[config.mk]
export PLATFORM = asap7
export DESIGN_NAME = vga_timing_gen
export DESIGN_NICKNAME = d
export VERILOG_FILES = /design/src/rtl/vga_timing_gen.sv
export SDC_FILE = /design/constraint.sdc
export NUM_CORES = 1
export LEC_CHECK = 0
export BUFFER_PORTS_ARGS = -buffer_cell BUFx2_ASAP7_75t_R
export CAP_MARGIN = 5
export CORE_UTILIZATION = 55
export CORNER = TC
export CTS_BUF_LIST = BUFx4_ASAP7_75t_R BUFx8_ASAP7_75t_R
export CTS_CLUSTER_SIZE = 25
export DETAILED_ROUTE_END_ITERATION = 7
export PLACE_DENSITY = 0.87
export SLEW_MARGIN = 20
export SYNTH_ARGS = -nofsm -noshare
export SYNTH_HDL_FRONTEND = slang
export SYNTH_SLANG_ARGS = --single-unit
[constraint.sdc]
# times in ps, capacitances in fF
create_clock -name clk -period 435 [get_ports clk]
set_input_delay 87 -clock clk [delete_from_list [all_inputs] [get_ports clk]]
set_output_delay 87 -clock clk [all_outputs]
set_load 3 [all_outputs]
[src/rtl/vga_timing_gen.sv]
// Parametrised raster timing generator: h/v counters with registered, zero-skew sync/blank/coord/strobe decode.
// Optional build macro VGA_TIMING_CE_EN adds the pix_ce advance enable.
module vga_timing_gen #(
    parameter int unsigned CW       = 10,
    parameter int unsigned H_ACTIVE = 640,
    parameter int unsigned H_FP     = 16,
    parameter int unsigned H_SYNC   = 96,
    parameter int unsigned H_BP     = 48,
    parameter int unsigned V_ACTIVE = 480,
    parameter int unsigned V_FP     = 10,
    parameter int unsigned V_SYNC   = 2,
    parameter int unsigned V_BP     = 33,
    parameter bit          HS_POL   = 1'b0,
    parameter bit          VS_POL   = 1'b0
) (
    input  logic          clk,
    input  logic          rst_n,
`ifdef VGA_TIMING_CE_EN
    input  logic          pix_ce,
`endif
    output logic [CW-1:0] h_count,
    output logic [CW-1:0] v_count,
    output logic          hsync,
    output logic          vsync,
    output logic          active,
    output logic [CW-1:0] x,
    output logic [CW-1:0] y,
    output logic          line_end,
    output logic          frame_start
);
    localparam int unsigned H_TOTAL  = H_ACTIVE + H_FP + H_SYNC + H_BP;
    localparam int unsigned V_TOTAL  = V_ACTIVE + V_FP + V_SYNC + V_BP;
    localparam int unsigned HS_START = H_ACTIVE + H_FP;
    localparam int unsigned HS_END   = HS_START + H_SYNC;
    localparam int unsigned VS_START = V_ACTIVE + V_FP;
    localparam int unsigned VS_END   = VS_START + V_SYNC;

    typedef enum logic {ST_IDLE, ST_RUN} state_t;

    state_t        r_state;
    state_t        w_state_nxt;
    logic          w_adv;
    logic [CW-1:0] w_h_nxt;
    logic [CW-1:0] w_v_nxt;
    logic          w_active;
    logic          w_hs_on;
    logic          w_vs_on;
    logic          w_line_end;
    logic          w_frame_start;

    logic [CW-1:0] r_h_count;
    logic [CW-1:0] r_v_count;
    logic          r_hsync;
    logic          r_vsync;
    logic          r_active;
    logic [CW-1:0] r_x;
    logic [CW-1:0] r_y;
    logic          r_line_end;
    logic          r_frame_start;

`ifdef VGA_TIMING_CE_EN
    assign w_adv = pix_ce;
`else
    assign w_adv = 1'b1;
`endif

    // ST_IDLE is the post-reset state; its first advance presents pixel (0,0) rather than (1,0).
    always_ff @(posedge clk or negedge rst_n) begin
        if (!rst_n) begin
            r_state <= ST_IDLE;
        end else begin
            r_state <= w_state_nxt;
        end
    end

    always_comb begin
        w_state_nxt = r_state;
        w_h_nxt     = r_h_count;
        w_v_nxt     = r_v_count;
        if (w_adv) begin
            case (r_state)
                ST_IDLE: begin
                    w_state_nxt = ST_RUN;
                    w_h_nxt     = '0;
                    w_v_nxt     = '0;
                end
                ST_RUN: begin
                    if (r_h_count == CW'(H_TOTAL - 1)) begin
                        w_h_nxt = '0;
                        w_v_nxt = (r_v_count == CW'(V_TOTAL - 1)) ? '0 : r_v_count + CW'(1);
                    end else begin
                        w_h_nxt = r_h_count + CW'(1);
                    end
                end
                default: w_state_nxt = ST_IDLE;
            endcase
        end
    end

    // Decode from next-state counters so registered outputs line up with the registered counters.
    always_comb begin
        w_active      = (w_h_nxt < CW'(H_ACTIVE)) && (w_v_nxt < CW'(V_ACTIVE));
        w_hs_on       = (w_h_nxt >= CW'(HS_START)) && (w_h_nxt < CW'(HS_END));
        w_vs_on       = (w_v_nxt >= CW'(VS_START)) && (w_v_nxt < CW'(VS_END));
        w_line_end    = (w_h_nxt == CW'(H_TOTAL - 1));
        w_frame_start = (w_h_nxt == '0) && (w_v_nxt == '0);
    end

    always_ff @(posedge clk or negedge rst_n) begin
        if (!rst_n) begin
            r_h_count     <= '0;
            r_v_count     <= '0;
            r_hsync       <= ~HS_POL;
            r_vsync       <= ~VS_POL;
            r_active      <= 1'b0;
            r_x           <= '0;
            r_y           <= '0;
            r_line_end    <= 1'b0;
            r_frame_start <= 1'b0;
        end else if (w_adv) begin
            r_h_count     <= w_h_nxt;
            r_v_count     <= w_v_nxt;
            r_hsync       <= w_hs_on ? HS_POL : ~HS_POL;
            r_vsync       <= w_vs_on ? VS_POL : ~VS_POL;
            r_active      <= w_active;
            r_x           <= w_active ? w_h_nxt : '0;
            r_y           <= w_active ? w_v_nxt : '0;
            r_line_end    <= w_line_end;
            r_frame_start <= w_frame_start;
        end
    end

    assign h_count     = r_h_count;
    assign v_count     = r_v_count;
    assign hsync       = r_hsync;
    assign vsync       = r_vsync;
    assign active      = r_active;
    assign x           = r_x;
    assign y           = r_y;
    assign line_end    = r_line_end;
    assign frame_start = r_frame_start;

endmodule

==> impl_results.md, run 1 <==
* DRT Wirelength at around 640 um
* Core area at about 63 um2
* Num Clock Sinks at 45
* PortBufs at 45
* Crit path required time at a little under 500 ps
* Critical path, cell by cell: INVx3 > OR4x2 > OR5x1 > OA21x2 > OA33x2 > AND2x4
* Vias in the first global route at roughly 2.2k
* Min-delay worst type: in -> async
* Post CTS Setup Buffer Count at 0
* TNS Setup at 0 ps
* First-pass GRT wire length at just over 1000 um
* R2r setup slk at approximately 60 ps
* Max transition margin at between 50% and 60%
* Syn Inst Count at approximately 250
* Fraction of layout cells with a size suffix above 1 at roughly 37%
* Synth warnings at 1
* Vias after detailed routing at approximately 2.4k
* Max-Cap Viols at 0
* Count of cell types in the netlist at between 40 and 50
* FF+latch count, synth at 45
* Bufs and invs on worst path at 1
* Antenna-violating nets left at 0
* Final Hold Viols at 0
* Worst r2r path cells at 6
* Finished Layout Cells at about 390
* CTS tree: done
* Drt first pass iters at 3
* Mapped cell area at 36.3 um2
* Cell leakage power at ~0.032 uW
* Critical path capture point type: flop
* Async S/R FF share, synth at 100%
* P per Cell Area at between 3000 and 4000 nW/um2
* Crit path max-delay cell type: DFFASRHQNx1
* Crit Path Max Fanout at 20
* Largest delay contributor family on the critical path: simple AND/OR/NAND/NOR gates
* Hold Slack at ~39 ps
* Overflow after GRT at 0
* RSZ-0062 raised after global routing: no
* Layout fillers at about 340
* Worst Path Arrival at ~430 ps
* DRC at 0
* Post-synth top area share at between 40% and 50%
* Die H at a little over 10 um
* Origin of the worst setup path: h_count[5]
* Achievable Freq at ~2700 MHz
* Main synth FF type: DFFASRHQNx1
* Post-DP HPWL at 500 um
* Gr usage total at under 10%
* Status: finished, final reports clean
* Area growth syn-to-layout at 14.7%
* DR vias/cell at 6.35
* Post-CTS Hold Buffers at 0
* PostCTS Resize Cnt at 0
* Cell Rows at 29
* Top cells by area, synth: DFFASRHQNx1 47%, INVx1 5.8%, BUFx6f 5.6%
* DP Cell Count at between 300 and 400
* Setup CP Type: reg -> reg
* Tmin final at roughly 380 ps
* CTS root buf: BUFx4
* Avg Synthesized Cell Area at 0.148 um2
* Wire length on M4 at approximately 80 um
* Final period util at a little under nine tenths
* Wire per inst at 1.66 um
* Worst slew pin tran at 150 ps
* Initial core utilization at 57.3%
* Num CTS Buffers at 5
* M2 Routed Length at between 200 and 250 um
* Htree depth at 2
* Slowest stage delay, CP at around 91 ps
* Longest Clk Path Bufs at 2
* Area of the multi-input gates at between 10 and 15 um2
* Max-slew violation count at 0
* Seq/Total Area, Yosys at ~47%
* Setup violations, final at 0
* Number of diodes at 0
* Maximum vdd drop at 1.57 mV
* Final core occ at between 60% and 70%
* CP startpoint kind: flop
* M3 Wirelength at slightly above 300 um
* Initial DRC count at 37
* Clock Pin Slew Worst Setup and Hold Paths at about 24 ps
* Fin nets at ~330
* RR Startpoint: h_count[5]
* R2r endpoint: active
* Final setup skew at about 3.5 ps
* Leading area contributor after synthesis: DFFASRHQNx1
* Gpl congestion at approximately 0.54
* FF/Latch Area at 17.1 um2
* Die ar. at between 100 and 150 um2
* Chip width at 10.1 um
* Top-count cell post-synth: INVx1
* Largest net degree at the start of global routing at 26
* Clock Latency Late Sink at between 50 and 60 ps
* Synth cell count leaders: 48 x INVx1, 45 x DFFASRHQNx1, 19 x AND3x2
* Ports at 47
cell type report:
cell class                 instances  share of cell area [%]
tap                               58                    4.06
inverter                          49                    5.22
timing repair buffer              50                    8.93
clock inverter                     2                   0.315
clock buffer                       5                    1.23
tie                               47                    4.94
sequential                        45                    41.0
multi-input combinational        129                    34.4
registers in the layout, summed over array words and instances, names as in the netlist:
signal,count
active,1
frame_start,1
h_count,10
hsync,1
line_end,1
r_state,1
v_count,10
vsync,1
x,10
y,9
cells by family (layout without fill, tap and decap cells):
group / count (synthesis) / count (layout) / share of synthesized area [%]
xor+xnor: 4 / 4 / 1.81
compound gates: 29 / 29 / 11.2
flops: 45 / 45 / 47.0
simple gates: 96 / 96 / 26.4
buf+inv: 69 / 106 / 13.4
other cells: 2 / 47 / 0.241
worst register-to-register path, delay by kind of cell (launching register included):
family | cells | stage delay, ps
DFF | 1 | 91
AOI/OAI and AO/OA | 2 | 100
buffers and inverters | 1 | 27
and+or+nand+nor | 3 | 153
how the worst max path moves through the flow:
stage / cells past startpoint / endpoint / slack [ps]
after floorplan: 8 / frame_start / 80
after global placement: 6 / active / 70
after detailed placement: 6 / active / 65
after CTS: 6 / active / 62
after global routing: 6 / active / 52
final: 6 / active / 60
layer usage:
layer | track usage, % | share of wire [%]
M4 | 2.68 | 12
M3 | 15.6 | 49
M6 | 0 | 0
M7 | 0 | 0
M5 | 2.70 | 3.9
M2 | 18.3 | 35
placed cells by master, fill, tap and decap left out, types with 3 or more instances in the layout:
| cell | count |
|---|---|
| AO21x1 | 4 |
| AND3x2 | 19 |
| AND5x1 | 3 |
| TIEHIx1 | 46 |
| NAND2x1 | 7 |
| INVx1 | 48 |
| OA21x2 | 4 |
| OR5x1 | 5 |
| OAI21x1 | 6 |
| OA31x2 | 3 |
| DFFASRHQNx1 | 45 |
| NOR2x1 | 7 |
| AND2x2 | 12 |
| OR4x1 | 5 |
| OR2x2 | 6 |
| BUFx3 | 5 |
| AND4x2 | 3 |
| BUFx2 | 45 |
| BUFx4 | 5 |
| AND4x1 | 3 |
| OR4x2 | 4 |
| AND3x1 | 9 |
| OR3x1 | 7 |
stage by stage:
stage | total power [uW] | cell area (um2) | setup WS [ps]
global route | 155 | 41.7 | 52.0
CTS | 150 | 41.7 | 61.7
finish | 149 | 41.7 | 59.7
global placement | 91.6 | 41.0 | 70.4
floorplan | 87.6 | 38.3 | 80.3
detailed placement | 91.9 | 41.0 | 65.2
report_power, final:
part / switching, uW / internal, uW
combinational: 10.2 / 4.47
clock: 37.3 / 22.5
sequential: 1.56 / 73.4
total: 49.1 / 100
(Power assumes the default switching activity.)
==> inputs of run 2 (changes only) <==
ABC_AREA = 1   (was not set)
PLACE_DENSITY = 0.86   (was 0.87)
SETUP_SLACK_MARGIN = 50.0   (was not set)
clock period = 430 ps   (was 435 ps; I/O delays follow)
==> impl_results.md, run 2 <==
* Status: finished, final reports clean
* DRC at 0 (unchanged)
* Post-synth top area share at 39.4% (-7.5 points)
* First-pass GRT wire length at 1170 um (+14%)
* Number of diodes at 0 (unchanged)
* Post-CTS Hold Buffers at 0 (unchanged)
* CTS root buf: BUFx4
* Count of cell types in the netlist at 27 (-36%)
* Clock Pin Slew Worst Setup and Hold Paths at 26 ps (+2 ps)
* Area growth syn-to-layout at 16.4%
* Setup violations, final at 0 (unchanged)
* Most common cell after layout, fill and taps aside: INVx1
* Post-DP HPWL at 567 um (+13%)
* Num CTS Buffers at 5 (unchanged)
* Crit path required time at 480 ps (-7 ps)
* Cell Area, Placed at 49.3 um2 (+20%)
* Clock Latency Late Sink at 57 ps (about the same)
* Synth warnings at 1 (unchanged)
* DR vias/cell at 5.68 (-10%)
* Main synth FF type: DFFASRHQNx1
* Vias in the first global route at 2463 (+13%)
* Max transition margin at 36.4% (-17 points)
* Setup CP Type: reg -> reg
* Commonest cells after routing, fill and taps aside: 72 x INVx1, 46 x TIEHIx1, 45 x DFFASRHQNx1, 45 x BUFx2, 31 x NAND2x1
* Antenna-violating nets left at 0 (unchanged)
* Final setup skew at 3.76 ps (+0.233 ps)
* Async S/R FF share, synth at 100% (unchanged)
* Vias after detailed routing at 2575 (+5.3%)
* Max-slew violation count at 0 (unchanged)
* TNS Setup at 0 ps (unchanged)
* Cell leakage power at 0.0383 uW (+20%)
* CTS tree: done
* P per Cell Area at 3180 nW/um2 (-11%)
* R2r endpoint: y[2]
* Origin of the worst setup path: h_count[0]
* Hold Slack at 60.0 ps (+21.0 ps)
* RSZ-0062 raised after global routing: no
* Fin nets at 390 (+19%)
* DP Cell Count at 443 (+17%)
* Cell Rows at 32 (+10%)
* RR Startpoint: h_count[0]
* R2r setup slk at 68 ps (+8 ps)
* FF/Latch Area at 17.1 um2 (unchanged)
* Achievable Freq at 2760 MHz (+3.7%)
* Core area at 76.0 um2 (+20%)
* Fraction of layout cells with a size suffix above 1 at 30.3% (-7.0 points)
* Crit Path Max Fanout at 20 (unchanged)
* DRT Wirelength at 686 um (+7.4%)
* Num Clock Sinks at 45 (unchanged)
* Layout fillers at 414 (+21%)
* Finished Layout Cells at 453 (+18%)
* Syn Inst Count at 293 (+20%)
* Avg Synthesized Cell Area at 0.148 um2 (-0.44%)
* Mapped cell area at 43.2 um2 (+19%)
* Worst Setup EP: y[2]
* Critical path capture point type: flop
* Worst r2r path cells at 10 (+4)
* PortBufs at 45 (unchanged)
* Synth cell count leaders: 72 x INVx1, 45 x DFFASRHQNx1, 31 x NAND2x1
* Tmin final at 362 ps (-13.4 ps)
* Largest net degree at the start of global routing at 46 (+77%)
* Leading area contributor after synthesis: DFFASRHQNx1
* Final core occ at 66.2% (+0.50 points)
* Longest Clk Path Bufs at 2 (unchanged)
* Chip width at 10.9 um (+7.3%)
* Seq/Total Area, Yosys at 39.4% (-7.5 points)
* Drt first pass iters at 3 (unchanged)
* Final instance area at 50.3 um2 (+21%)
* Maximum vdd drop at 1.43 mV (-9.2%)
* Min-delay worst type: in -> async
* Area of the multi-input gates at 20.9 um2 (+46%)
* Die ar. at 118 um2 (+15%)
* Top cells by area, synth: DFFASRHQNx1 39%, NOR3x2 13%, INVx1 7.3%
* Die H at 10.9 um (+7.3%)
* Initial DRC count at 42 (+14%)
* Final Hold Viols at 0 (unchanged)
* Initial core utilization at 56.9% (-0.40 points)
* Gr usage total at 7.52% (-0.46 points)
* Wire per inst at 1.51 um (-8.8%)
* Max-Cap Viols at 0 (unchanged)
* Final period util at 84.2% (-2.1 points)
* Ports at 47 (unchanged)
* Gpl congestion at 0.523 (-3.8%)
* CP startpoint kind: flop
* Worst slew pin tran at 204 ps (+53.1 ps)
* Worst Path Arrival at 412 ps (-15 ps)
* Top-count cell post-synth: INVx1
* FF+latch count, synth at 45 (unchanged)
* Overflow after GRT at 0 (unchanged)
* Htree depth at 2 (unchanged)
-- run 2: cell types whose count changed after synthesis, moves of 5 or more --
cell	previous run	this run
INVx1	48	72
NAND2x1	7	31
NOR2x1	7	29
AND3x2	19	0
NOR3x2	0	19
BUFx6f	14	0
OAI21x1	6	15
AOI21x1	1	8
NAND3x1	0	7
NOR2x2	0	7
AND3x1	9	4
OR2x2	6	1
OR4x1	5	0
OR5x1	5	0
-- run 2: worst min-delay path by stage --
stage / slack, ps / end / start / cells after the start
global route: 65 / v_count[3] / rst_n / 1
CTS: 63 / v_count[3] / rst_n / 1
detailed placement: 88 / v_count[5] / r_state / 2
finish: 60 / v_count[3] / rst_n / 1
global placement: 88 / v_count[8] / r_state / 2
floorplan: 59 / hsync / rst_n / 0
-- run 2: critical path: stages, from the launching register on --
cell,delay (ps)
DFFASRHQNx1,77
NOR2x2,31
NAND2x2,25
NOR2x2,23
NAND2x2,35
OAI21x1,24
INVx3,20
NAND3x2,16
NAND3x2,17
BUFx8,52
NOR3x2,22
-- run 2: report_power, final --
part	leakage (uW)	total (uW)	switching, uW	internal [uW]
Sequential	0.00669	74.9	1.02	73.9
Combinational	0.0307	15.8	12.0	3.78
Clock	0.000938	69.5	39.1	30.4
Total	0.0383	160	52.1	108
-- run 2: stage by stage --
stage	power, uW	setup WS (ps)
global route	166	50.6
floorplan	88.5	101
global placement	92.9	69.9
finish	160	68.1
detailed placement	93.1	63.2
CTS	161	56.9
-- run 2: cell families (layout without fill, tap and decap cells) --
group / Yosys count / after routing / synth area share (%)
xor gates and xnor gates: 2 / 2 / 0.742
and+or+nand+nor: 131 / 131 / 40.9
AOI/OAI and AO/OA: 25 / 25 / 6.68
DFF: 45 / 45 / 39.4
other: 2 / 47 / 0.202
buffers and inverters: 88 / 139 / 12.1
-- run 2: layer usage --
layer / vias up / wire length, um / GRT usage (%)
M7: - / 0 / 0
M6: 0 / 0 / 0
M5: 0 / 21 / 2.36
M4: 33 / 67 / 1.71
M3: 141 / 362 / 15.7
M2: 1414 / 234 / 16.9
M1: 987 / - / -
-- run 2: final cells by class --
class	count	area share [%]
Multi-Input combinational cell	158	41.5
Sequential cell	45	33.9
Timing Repair Buffer	54	8.37
Clock inverter	1	0.174
Inverter	77	6.87
Clock buffer	7	1.42
Tap cell	64	3.71
Tie cell	47	4.08
-- run 2: timing repair --
action | in CTS | in global routing
gates resized for setup | 0 | 1
hold endpoints to repair | 0 | 0
setup buffers | 0 | 2
setup endpoints to repair | 0 | 20
==> inputs of run 3 (changes only) <==
CORE_UTILIZATION = 54   (was 55)
PLACE_DENSITY = 0.88   (was 0.86)
clock period = 316 ps   (was 430 ps; I/O delays follow)
==> impl_results.md, run 3 (synthesized netlist as in run 2, its figures left out) <==
* Status: finished, violations left
* Violated checks: setup timing
* CP startpoint kind: flop
* Max-slew violation count at 0 (unchanged)
* Final setup skew at 4.72 ps (+0.966 ps)
* Fin nets at 450 (+15%)
* Die H at 10.9 um (+0.75%)
* DR vias/cell at 5.89 (+3.6%)
* Final Hold Viols at 0 (unchanged)
* Worst slew pin tran at 92.3 ps (-111 ps)
* Overflow after GRT at 0 (unchanged)
* Final period util at 103% (+19 points)
* Fraction of layout cells with a size suffix above 1 at 44.3% (+14 points)
* R2r setup slk at -11 ps (-79 ps)
* Fin worst setup slack at -10.5 ps (-78.7 ps)
* Number of diodes at 0 (unchanged)
* Crit Path Max Fanout at 8 (-60%)
* Layout fillers at 318 (-23%)
* Die ar. at 120 um2 (+1.5%)
* Initial core utilization at 56.2% (-0.69 points)
* Longest Clk Path Bufs at 2 (unchanged)
* Worst Path Arrival at 366 ps (-47 ps)
* Max-Cap Viols at 0 (unchanged)
* DRT Wirelength at 960 um (+40%)
* Tmin final at 327 ps (-35.3 ps)
* Clock Pin Slew Worst Setup and Hold Paths at 28 ps (+3 ps)
* First-pass GRT wire length at 1390 um (+19%)
* Drt first pass iters at 3 (unchanged)
* M3 Use GR at 19.4% (+3.7 points)
* Critical path capture point type: flop
* Max transition margin at 71.1% (+35 points)
* M2 GRT Util at 20.3% (+3.4 points)
* RR Startpoint: h_count[9]
* CTS root buf: BUFx4
* Final core occ at 76.1% (+9.9 points)
* Crit path max-delay cell type: DFFASRHQNx1
* Most common cell after layout, fill and taps aside: INVx1
* Critical path, cell by cell: NOR2x1 > INVx1 > NOR2x1 > NAND2x2 > BUFx6f > NAND2x2 > NAND2x1 > NAND2x1 > NOR2x2 > BUFx12f > NOR3x2
* Largest net degree at the start of global routing at 19 (-59%)
* Final instance area at 58.6 um2 (+16%)
* Initial DRC count at 31 (-26%)
* Hold Slack at 7.49 ps (-52.5 ps)
* CTS tree: done
* Clock Latency Late Sink at 58 ps (about the same)
* Worst r2r path cells at 11 (+1)
* PortBufs at 45 (unchanged)
* Crit path required time at 355 ps (-125 ps)
* DRC at 0 (unchanged)
* Cell Area, Placed at 53.2 um2 (+7.8%)
* Vias in the first global route at 2825 (+15%)
* Maximum vdd drop at 2.09 mV (+47%)
* RSZ-0062 raised after global routing: yes
* Num Clock Sinks at 45 (unchanged)
* Commonest cells after routing, fill and taps aside: 60 x INVx1, 56 x BUFx3, 46 x TIEHIx1
* Slowest stage delay, CP at 72 ps (-5 ps)
* M4 Track Usage GR at 1.66% (-0.043 points)
* Cell leakage power at 0.0589 uW (+54%)
* Finished Layout Cells at 513 (+13%)
* Gpl congestion at 0.529 (+1.2%)
* Setup CP Type: reg -> reg
* DP Cell Count at 477 (+7.7%)
* Min-delay worst type: in -> async
* Antenna-violating nets left at 0 (unchanged)
* Cell Rows at 32 (unchanged)
* Htree depth at 2 (unchanged)
* Vias after detailed routing at 3020 (+17%)
* Gr usage total at 9.08% (+1.6 points)
* P per Cell Area at 3740 nW/um2 (+17%)
* Num CTS Buffers at 5 (unchanged)
* Post-DP HPWL at 640 um (+13%)
* Area of the multi-input gates at 21.6 um2 (+3.4%)
* Achievable Freq at 3060 MHz (+11%)
* Area growth syn-to-layout at 35.5%
* Setup violations, final at 22 (+22)
* Wire per inst at 1.87 um (+24%)
* GRT Max-Usage Layer: M2
* Ports at 47 (unchanged)
* FF/Latch Area at 17.1 um2 (unchanged)
* Chip width at 10.9 um (+0.75%)
* Core area at 77.0 um2 (+1.2%)
* R2r endpoint: x[5]
-- run 3: worst max-delay path by stage --
stage	cells past startpoint	to	from	slack (ps)
6_report	11	x[5]	h_count[9]	-11
5_1_grt	10	y[3]	h_count[1]	-19
4_1_cts	10	y[3]	h_count[0]	-2
3_5_place_dp	10	y[3]	h_count[1]	-3
3_3_place_gp	10	x[3]	h_count[0]	1
2_1_floorplan	11	vsync	h_count[0]	-3
-- run 3: critical path, delay by kind of cell, from the launching register on --
family                 cells  cell delay (ps)
buffers and inverters      3               78
flip-flops                 1               72
AND/OR/NAND/NOR            8              148
-- run 3: area by class of cell --
cell class              count  share of cell area, %
multi-input cells         158                   36.8
well taps                  64                   3.18
flip-flops and latches     45                   29.1
clock buffers               5                  0.871
clock inverters             3                  0.348
tie cells                  47                   3.51
inverters                  77                   6.42
repair buffers            114                   19.7
-- run 3: layer usage --
layer | part of all wire [%] | wire, um | vias up
M1 | - | - | 1107
M6 | 0 | 0 | 0
M4 | 12 | 111 | 36
M7 | 0 | 0 | -
M5 | 3.9 | 37 | 0
M2 | 32 | 307 | 1648
M3 | 53 | 505 | 229
-- run 3: what timing repair did --
item	4_1_cts	5_1_grt
endpoints found under the setup margin	35	46
hold buffers	0	0
gates cloned	0	0
pin swaps	24	8
gates resized for setup	33	32
setup buffers	19	9
-- run 3: power breakdown --
part           leakage (uW)  switching, uW  internal [uW]
logic                0.0514           18.7           9.25
clock network      0.000801           56.9           32.3
registers           0.00669           1.38            100
total                0.0589           77.0            142
-- run 3: metrics by stage --
| step | setup slack [ps] | power [uW] | TNS (ps) |
|---|---|---|---|
| 3_5_place_dp | -2.54 | 129 | -10.8 |
| 4_1_cts | -1.73 | 217 | -2.88 |
| 6_report | -10.5 | 219 | -161 |
| 3_3_place_gp | 1.34 | 129 | 0 |
| 2_1_floorplan | -3.38 | 120 | -56.2 |
| 5_1_grt | -18.8 | 226 | -334 |
